### src/rtl/nmr_scan_scheduler.sv
// nmr_scan_scheduler: sequences a multi-scan NMR acquisition.
// Every scan is preceded by a one-cycle streamer reset, then the streamer is
// started and held until it reports DONE. Scans are separated by a
// programmable repetition delay. All outputs are registered.
module nmr_scan_scheduler #(
    parameter int SCAN_WIDTH = 16,
    parameter int TR_WIDTH   = 32
) (
    input  logic                  CLK,
    input  logic                  RST,
    input  logic                  GO,
    input  logic                  ABORT,
    input  logic [SCAN_WIDTH-1:0] NUM_SCAN,
    input  logic [TR_WIDTH-1:0]   TR_DLY,
    output logic                  STR_START,
    input  logic                  STR_DONE,
    output logic                  STR_RST,
    output logic                  ACQ_TRIG,
    output logic [SCAN_WIDTH-1:0] SCAN_IDX,
    output logic                  BUSY,
    output logic                  ALL_DONE,
    output logic                  ABORTED
);

    typedef enum logic [2:0] {
        S_IDLE,
        S_SRST,
        S_RUN,
        S_TR,
        S_FIN
    } state_t;

    localparam logic [TR_WIDTH-1:0]   TR_ONE  = {{(TR_WIDTH-1){1'b0}}, 1'b1};
    localparam logic [SCAN_WIDTH:0]   IDX_ONE = {{SCAN_WIDTH{1'b0}}, 1'b1};

    state_t                state_reg, state_next;
    logic [SCAN_WIDTH-1:0] num_reg, num_next;
    logic [TR_WIDTH-1:0]   tr_reg, tr_next;
    logic [TR_WIDTH-1:0]   cnt_reg, cnt_next;
    logic [SCAN_WIDTH-1:0] idx_reg, idx_next;
    logic                  start_reg, start_next;
    logic                  srst_reg, srst_next;
    logic                  trig_reg, trig_next;
    logic                  busy_reg, busy_next;
    logic                  done_reg, done_next;
    logic                  abort_reg, abort_next;

    // One bit wider so the last-scan comparison can never wrap, even when
    // NUM_SCAN is all ones.
    logic [SCAN_WIDTH:0]   idx_inc;
    assign idx_inc = {1'b0, idx_reg} + IDX_ONE;

    // State and output registers; reset drops every output immediately.
    always_ff @(posedge CLK or posedge RST) begin
        if (RST) begin
            state_reg <= S_IDLE;
            num_reg   <= '0;
            tr_reg    <= '0;
            cnt_reg   <= '0;
            idx_reg   <= '0;
            start_reg <= 1'b0;
            srst_reg  <= 1'b0;
            trig_reg  <= 1'b0;
            busy_reg  <= 1'b0;
            done_reg  <= 1'b0;
            abort_reg <= 1'b0;
        end else begin
            state_reg <= state_next;
            num_reg   <= num_next;
            tr_reg    <= tr_next;
            cnt_reg   <= cnt_next;
            idx_reg   <= idx_next;
            start_reg <= start_next;
            srst_reg  <= srst_next;
            trig_reg  <= trig_next;
            busy_reg  <= busy_next;
            done_reg  <= done_next;
            abort_reg <= abort_next;
        end
    end

    // Next-state and next-output logic; ACQ_TRIG defaults low so it is a single-cycle pulse.
    always_comb begin
        state_next = state_reg;
        num_next   = num_reg;
        tr_next    = tr_reg;
        cnt_next   = cnt_reg;
        idx_next   = idx_reg;
        start_next = start_reg;
        srst_next  = srst_reg;
        trig_next  = 1'b0;
        busy_next  = busy_reg;
        done_next  = done_reg;
        abort_next = abort_reg;

        case (state_reg)
            S_IDLE: begin
                if (GO) begin
                    num_next = NUM_SCAN;
                    tr_next  = TR_DLY;
                    idx_next = '0;
                    if (NUM_SCAN == '0) begin
                        state_next = S_FIN;
                        done_next  = 1'b1;
                        busy_next  = 1'b0;
                    end else begin
                        state_next = S_SRST;
                        srst_next  = 1'b1;
                        busy_next  = 1'b1;
                    end
                end
            end
            S_SRST, S_RUN, S_TR: begin
                if (ABORT) begin
                    // Abort wins over a simultaneous DONE: that scan is not counted.
                    state_next = S_FIN;
                    start_next = 1'b0;
                    srst_next  = 1'b1;
                    abort_next = 1'b1;
                    done_next  = 1'b1;
                    busy_next  = 1'b0;
                end else if (state_reg == S_SRST) begin
                    state_next = S_RUN;
                    srst_next  = 1'b0;
                    start_next = 1'b1;
                    trig_next  = 1'b1;
                end else if (state_reg == S_RUN) begin
                    if (STR_DONE) begin
                        start_next = 1'b0;
                        idx_next   = idx_inc[SCAN_WIDTH-1:0];
                        if (idx_inc == {1'b0, num_reg}) begin
                            state_next = S_FIN;
                            done_next  = 1'b1;
                            busy_next  = 1'b0;
                        end else if (tr_reg == '0) begin
                            state_next = S_SRST;
                            srst_next  = 1'b1;
                        end else begin
                            state_next = S_TR;
                            cnt_next   = tr_reg;
                        end
                    end
                end else begin
                    // Repetition delay: the next streamer reset lands TR_DLY edges after DONE.
                    cnt_next = cnt_reg - TR_ONE;
                    if (cnt_reg == TR_ONE) begin
                        state_next = S_SRST;
                        srst_next  = 1'b1;
                    end
                end
            end
            S_FIN: begin
                srst_next = 1'b0;
                if (!GO) begin
                    state_next = S_IDLE;
                    done_next  = 1'b0;
                    abort_next = 1'b0;
                end
            end
            default: begin
                state_next = S_IDLE;
            end
        endcase
    end

    assign STR_START = start_reg;
    assign STR_RST   = srst_reg;
    assign ACQ_TRIG  = trig_reg;
    assign SCAN_IDX  = idx_reg;
    assign BUSY      = busy_reg;
    assign ALL_DONE  = done_reg;
    assign ABORTED   = abort_reg;

endmodule

### config.mk
export PLATFORM = ihp-sg13g2
export DESIGN_NAME = nmr_scan_scheduler
export DESIGN_NICKNAME = d
export VERILOG_FILES = /design/src/rtl/nmr_scan_scheduler.sv
export SDC_FILE = /design/constraint.sdc
export NUM_CORES = 1
export LEC_CHECK = 0
export BUFFER_PORTS_ARGS = -buffer_cell sg13g2_buf_2
export CAP_MARGIN = 20
export CORE_MARGIN = 30
export CORE_UTILIZATION = 53
export CTS_CLUSTER_SIZE = 7
export DETAILED_ROUTE_END_ITERATION = 16
export PLACE_DENSITY = 0.76
export SLEW_MARGIN = 20
export SYNTH_ARGS = -nofsm -noshare
export SYNTH_HDL_FRONTEND = slang
export SYNTH_SLANG_ARGS = --single-unit
### constraint.sdc
create_clock -name CLK -period 2.5 [get_ports CLK]
set_input_delay 0 -clock CLK [delete_from_list [all_inputs] [get_ports CLK]]
set_output_delay 0 -clock CLK [all_outputs]
set_load 0.03 [all_outputs]
; Word-level counts from Yosys, hierarchy flattened
; Cells that the tools add are included.
; Widths: inputs -> output; s select.
[op_classes]
addsub = 2
mul = 0
div_mod_pow = 0
order_cmp = 0
eq_ne = 26
shift = 0
n_mux = 57
n_bitwise = 2
reduce_logical = 18
[op_table]
columns = op, count
row1 = $mux 32, 4
row2 = $mux 16, 5
row3 = $eq 32x1->1 const B, 1
row4 = $logic_not 32->1, 1
row5 = $mux 1, 32
row6 = $pmux 16 s2, 1
row7 = $sub 32x1->32 const B, 1
row8 = $mux 3, 9
row9 = $ne 2x2->1 const B, 12
row10 = $ne 5x5->1 const B, 4
row11 = $reduce_and 6->1, 3
row12 = $add 16x1->17 const B, 1
row13 = $eq 17x16->1, 1
row14 = $logic_not 16->1, 1
row15 = $ne 3x3->1 const B, 4
row16 = $pmux 3 s3, 1
row17 = $reduce_bool 3->1, 3
row18 = $reduce_and 8->1, 1
row19 = $reduce_and 7->1, 1
row20 = $eq 3x2->1 const B, 2
row21 = $pmux 1 s3, 2
row22 = $reduce_and 3->1, 2
row23 = $pmux 1 s2, 2
row24 = $reduce_and 4->1, 1
row25 = 8 further kinds, 10
[word_totals]
ff_bits = 105
latch_bits = 0
ramBits = 0
rom_bits = 0
in_bits = 53
out_inout_bits = 22
wordCells = 116
n_memories = 0

; Logic depth before layout (Yosys ltp)
; Gate-level depths: netlist of run 1.
[logic_depth]
depth_word = 8
ltp_mapped = 12
mapped_depth_nobuf = 8

; Worst setup path before layout of run 1
; No wires, ideal clock.
[synth_timing]
path_type = reg2reg
start = reg idx_reg[2], in the netlist SCAN_IDX[2]
end = reg cnt_reg[4]
setup_ps = 125
arrival_ps = 1871
required_time_ps = 2375
path_slack_ps = 505
stages_incl_launch_ff = 12
path_buffers = 3
synth_period_minus_slack_ps = 1995
cell_sequence = dfrbpq_1 -> buf_8 -> nand3_1 -> buf_1 -> nor4_1 -> xnor2_1 -> or4_1 -> nor4_2 -> a21oi_2 -> buf_4 -> a221oi_1 -> o21ai_1
[synth_between]
elab_chain_cells = 4
[synth_lines]
columns = element, line_no
row1 = "start, declared", 40  ; logic [SCAN_WIDTH-1:0] idx_reg, idx_next;
row2 = "start signal, assigned", 72  ; idx_reg <= idx_next;
row3 = $add 16x1->17, 51  ; assign idx_inc = {1'b0, idx_reg} + IDX_ONE;
row4 = $eq 17x16->1, 131  ; if (idx_inc == {1'b0, num_reg}) begin
row5 = $ne 2x2->1 (no source line), n/a
row6 = $reduce_and 6->1 (no source line), n/a
row7 = "end signal, assigned", 71  ; cnt_reg <= cnt_next;
row8 = "end, declared", 39  ; logic [TR_WIDTH-1:0] cnt_reg, cnt_next;
; Every way passes these cells.
; A chain may end at the register's enable or synchronous reset.

; Worst setup path after layout of run 1
[layout_timing]
start = reg idx_reg[0], in the netlist SCAN_IDX[0]
end = reg cnt_reg[20]
; Same word-level chain as after synthesis.

==> flow_summary.ini, run 1 <==
[status]
status = finished with violations
violations = max-fanout violations

[sta]
setup_ws_ns = 0.192
fin_crit_sh_pct = 92.3
min_period_ns = 2.31
max_freq_mhz = 433
drv_fanout = 1
clock_skew_ns = 0.00876
rsz0062_at_grt = no
hold_violations = 0
maxSlewHeadroom_pct = 85.8
drv_slew = 0
worstMarginPinSlew_ns = 0.355
setup_viol = 0
fin_tns_setup_ns = 0

[global_route]
grt_pass1_wl_um = 37600
antenna_found_initial = 0
first_global_vias = 5396
grt.overflow.total = 0
track_usage_pct = 7.70
grt_max_degree = 17

[layout]
nFillCells = 994
multi_input_area_um2 = 5170
final_cells = 829
nNetsFinal = 877
final_common_cell = dfrbpq_1
area_growth_pct = 20.1
final_cell_mix = dfrbpq_1, buf_2, o21ai_1
seq_area_um2 = 5140
drive_gt1_share_pct = 12.2
post-route-util_pct = 64.1
num_antenna_cells = 0

[logic_synthesis]
syn_area_um2 = 11000
yosysSeqAreaShare_pct = 46.6
synth_area_per_cell_um2 = 16.4
synth_cells = 673
yosys_warnings = 1
yosysTopAreaCell = dfrbpq_1
syn_nets = 726
netlist_top_cells_area = dfrbpq_1, mux2_1, o21ai_1
ys_types = 35
synth_top_area_share_pct = 46.6
synth_flop_cell = dfrbpq_1
synth_seq_cells = 105

[routing]
remaining_drc_errors = 0
routedWlPerCell_um = 29.3
drt_iter0_markers = 295
drtPass1Iterations = 5
vias = 5506
ant_nets = 0
viasPerCell = 6.64
routedLengthmetal2_um = 13300
metal3WireLength_um = 9900
drt-total-wl_um = 24300
wl_metal4_um = 1050

[power]
switchingPower_uw = 1620
clkPwrFrac_pct = 22.6
p_sw_share_pct = 25.3
power_uw = 6420
seq_power_share_pct = 53.0
power.internal_uw = 4800
comb_power_share_pct = 24.3
leakage_uw = 0.563
power.density_nw_per_um2 = 484
peakVddDrop_mv = 10.2

[die]
tap_cells = 0
core_area_um2 = 20700
initial_core_util_pct = 53.3
die_h_um = 204
rows = 38
ios = 75
die_area_um2 = 41700
die_w_um = 204

[clocking]
numCtsBuffers = 17
cts_tree = done
clockBufferDepth = 2
clkLatencyLatePin_ns = 0.30
clkTransAtPathRegs_ns = 0.03
cts_sinks = 105
htree_levels = 4
cts-root-buf = buf_8

[run]
maxCapViolCount = 0

[placement]
portBuffers = 74
dp_cells = 756
post-dp-hpwl_um = 18500
pre_cts_slack_ns = 0.208
routabilityCongestion = 0.531

[setup_path]
endpoint_kind = register
cp-start-kind = register
worst_ep_arrival_time_ns = 2.44
crit_fanout = 7
worst_ep_required_time_ns = 2.63
crit_type = register to register

[hold_path]
hold_class = input port to register
==> cells in the mapped netlist, drive strengths merged, types with 8 or more instances <==
library cell  count
and3              8
nor2b            12
a21o              8
nand4            14
nor4             25
nor2             57
xnor2            13
buf              49
and2             10
nand2b           15
mux2             59
inv              46
o21ai            65
nand2            47
a22oi            12
nor3             29
a21oi            28
dfrbpq          105
nand3            22
a221oi           22
==> metal layers <==
metal,part of all wire (%),global-route usage [%]
Metal5,0.17,0
Metal4,4.3,0.305
Metal3,41,11.2
Metal2,55,20.4
==> metrics by stage <==
step,cell area [um2],hold WS (ns)
final,13300,0.0493
after global routing,13300,0.0403
after CTS,13200,0.0276
after detailed placement,11600,0.193
after global placement,11600,0.192
after floorplan,11000,0.131
==> area by class of cell <==
class,instances,share of cell area [%]
multi-input cells,473,39.0
flip-flops and latches,105,38.8
inverters,46,1.89
clock inverters,7,0.288
repair buffers,181,14.4
clock buffers,17,5.66
==> worst paths after layout <==
check / start / endpoint / slack (ns) / cells after the start
min in group asynchronous: RST / tr_reg[14] / 0.06 / 2
min: GO / BUSY / 0.05 / 4
max: SCAN_IDX[0] / cnt_reg[20] / 0.19 / 10
max in group asynchronous: RST / SCAN_IDX[1] / 1.68 / 5
min reg2reg: ABORTED / ABORTED / 0.31 / 2
max reg2reg: SCAN_IDX[0] / cnt_reg[20] / 0.19 / 10
==> logic make-up (layout without fill, tap and decap cells) <==
family | count (synthesis) | after routing | share of synthesized area, %
mux | 60 | 60 | 10.0
flops | 105 | 105 | 46.6
compound gates | 135 | 135 | 12.7
simple gates | 261 | 261 | 21.7
xor+xnor | 17 | 17 | 2.24
buf+inv | 95 | 251 | 6.69
==> critical path, stage by stage (launching register included) <==
cell,delay (ns)
dfrbpq_1,0.23
buf_1,0.16
nand4_1,0.22
o21ai_1,0.15
a221oi_1,0.12
or4_1,0.24
nor4_2,0.32
a21oi_2,0.20
buf_4,0.14
buf_1,0.16
a221oi_1,0.22
==> repair_timing <==
item | 4_1_cts | 5_1_grt
endpoints found under the setup margin | 0 | 9
setup buffers | 0 | 0
hold buffers | 49 | 0
gates resized for setup | 0 | 2
hold endpoints to repair | 50 | 0
==> power by group through the flow <==
stage | logic [uW] | registers, uW | clock network [uW]
2_1_floorplan | 1150 | 3330 | 0
3_3_place_gp | 1440 | 3410 | 0
3_5_place_dp | 1500 | 3430 | 0
4_1_cts | 1560 | 3410 | 1470
5_1_grt | 1710 | 3460 | 1520
6_report | 1560 | 3410 | 1450
No activity file was read; power rests on OpenSTA's default activity.
==> run 2: changes to the inputs <==
--- a/config.mk
+++ b/config.mk
@@ -7,9 +7,10 @@
 export LEC_CHECK = 0
 export BUFFER_PORTS_ARGS = -buffer_cell sg13g2_buf_2
-export CAP_MARGIN = 20
+export CAP_MARGIN = 40
 export CORE_MARGIN = 30
 export CORE_UTILIZATION = 53
 export CTS_CLUSTER_SIZE = 7
 export DETAILED_ROUTE_END_ITERATION = 16
+export MAX_ROUTING_LAYER = Metal4
 export PLACE_DENSITY = 0.76
 export SLEW_MARGIN = 20
==> constraint.sdc (replaced) <==
create_clock -name CLK -period 2.5 [get_ports CLK]
set_input_delay 0 -clock CLK [delete_from_list [all_inputs] [get_ports CLK]]
set_output_delay 0 -clock CLK [all_outputs]
set_load 0.005 [all_outputs]
==> run 2 against run 1 <==
Net effect:
- the flow still finishes with violations (max-fanout violations)
- die area unchanged
- setup slack better by 0.0072 ns
- sequential share of layout area unchanged
- final cell count unchanged
- flip-flop and latch count unchanged
- core utilization unchanged
- sequential power about the same
- via count down 0.64%
- clock-buffer cell count unchanged
- design area unchanged
- combinational power down 3%
- maximum frequency up 0.31%
- largest cell class unchanged
- highest routed layer is now Metal4
==> flow_summary.ini, run 2 (synthesis gave the netlist of run 1 again) <==
[status]
status = finished with violations
violations = max-fanout violations

[routing]
wl_metal4_um = 1320
drt_iter0_markers = 319
viasPerCell = 6.60
remaining_drc_errors = 0
vias = 5471
drt-total-wl_um = 24300
ant_nets = 0
drtPass1Iterations = 5
routedLengthmetal2_um = 13000
metal3WireLength_um = 9990
routedWlPerCell_um = 29.3

[power]
peakVddDrop_mv = 10.2
power.density_nw_per_um2 = 481
leakage_uw = 0.563

[layout]
final_cells = 829
drive_gt1_share_pct = 12.2
num_antenna_cells = 0
final_common_cell = dfrbpq_1
area_growth_pct = 20.1
nNetsFinal = 877
nFillCells = 994
final_cell_mix = dfrbpq_1, buf_2, o21ai_1

[sta]
maxSlewHeadroom_pct = 85.9
min_period_ns = 2.30
setup_viol = 0
fin_crit_sh_pct = 92.0
drv_fanout = 1
drv_slew = 0
max_freq_mhz = 435
rsz0062_at_grt = no
fin_tns_setup_ns = 0
worstMarginPinSlew_ns = 0.353
hold_violations = 0
clock_skew_ns = 0.00921

[setup_path]
rr_worst_depth = 10
r2r-start = SCAN_IDX[0]
startpoint = SCAN_IDX[0]
crit_fanout = 7
cp-start-kind = register
worst_ep_required_time_ns = 2.63
endpoint_kind = register
worst_ep_arrival_time_ns = 2.43
crit_type = register to register

[clocking]
cts_setup_buffers = 0
numCtsBuffers = 17
clockBufferDepth = 2
cts-root-buf = buf_8
htree_levels = 4
clkTransAtPathRegs_ns = 0.03
clkLatencyLatePin_ns = 0.30
cts_sinks = 105
cts_tree = done

[die]
core_area_um2 = 20700
die_area_um2 = 41700
die_w_um = 204
initial_core_util_pct = 53.3
die_h_um = 204
tap_cells = 0
ios = 75
rows = 38

[global_route]
grt_pass1_wl_um = 37800
antenna_found_initial = 0
first_global_vias = 5405
grt.overflow.total = 0
track_usage_pct = 10.7
grt_max_degree = 17

[hold_path]
hold_class = input port to asynchronous set/reset pin

[placement]
routabilityCongestion = 0.664
post-dp-hpwl_um = 18500
portBuffers = 74
dp_cells = 756

[run]
maxCapViolCount = 0
[run 2: cell counts in the layout (fill, tap and decap cells not counted)]
Identical to the previous run, type by type.
[run 2: worst paths after layout]
kind	end	slack (ns)
setup / recovery	cnt_reg[20]	0.20
hold / removal	tr_reg[12]	0.05
setup reg to reg	cnt_reg[20]	0.20
hold reg to reg	ABORTED	0.31
max in group asynchronous	num_reg[4]	1.67
min in group CLK	BUSY	0.05
[run 2: final cells by class]
cell class / count / area [um2] / share of cell area [%]
sequential: 105 / 5140 / 38.8
multi-input combinational: 473 / 5170 / 39.0
timing repair buffer: 181 / 1900 / 14.4
clock inverter: 7 / 38.1 / 0.288
clock buffer: 17 / 749 / 5.66
inverter: 46 / 250 / 1.89
[run 2: what timing repair did]
action / in CTS / in global routing
resized for setup: 0 / 2
hold buffers: 49 / 0
hold endpoints to repair: 50 / 0
setup endpoints to repair: 0 / 8
[run 2: through the flow]
step / setup WS [ns] / instance area (um2) / total power [uW] / hold WS, ns / util (%)
floorplan: 0.487 / 11000 / 4440 / 0.131 / -
finish: 0.200 / 13300 / 6380 / 0.0451 / 64.1
global placement: 0.324 / 11600 / 4810 / 0.192 / 56.3
CTS: 0.111 / 13200 / 6400 / 0.0276 / 64.0
detailed placement: 0.208 / 11600 / 4880 / 0.193 / 56.3
global route: 0.0747 / 13300 / 6660 / 0.0278 / 64.1
[run 2: layer usage]
| layer | share of wire [%] | up-vias | track usage, % |
|---|---|---|---|
| Metal1 | - | 2784 | - |
| Metal2 | 53 | 2492 | 20.3 |
| Metal3 | 41 | 195 | 11.1 |
| Metal4 | 5.4 | 0 | 0.421 |
| Metal5 | 0 | - | - |
[run 2: worst max-delay path, cell delays in order (launching register included)]
cell      delay (ns)
dfrbpq_1        0.23
buf_1           0.16
nand4_1         0.23
o21ai_1         0.15
a221oi_1        0.12
or4_1           0.23
nor4_2          0.31
a21oi_2         0.20
buf_4           0.13
buf_1           0.16
a221oi_1        0.22
[run 2: power breakdown]
part | internal [uW] | total, uW | switching [uW]
Clock | 966 | 1450 | 486
Sequential | 3060 | 3400 | 346
Combinational | 770 | 1520 | 750
Total | 4790 | 6380 | 1580
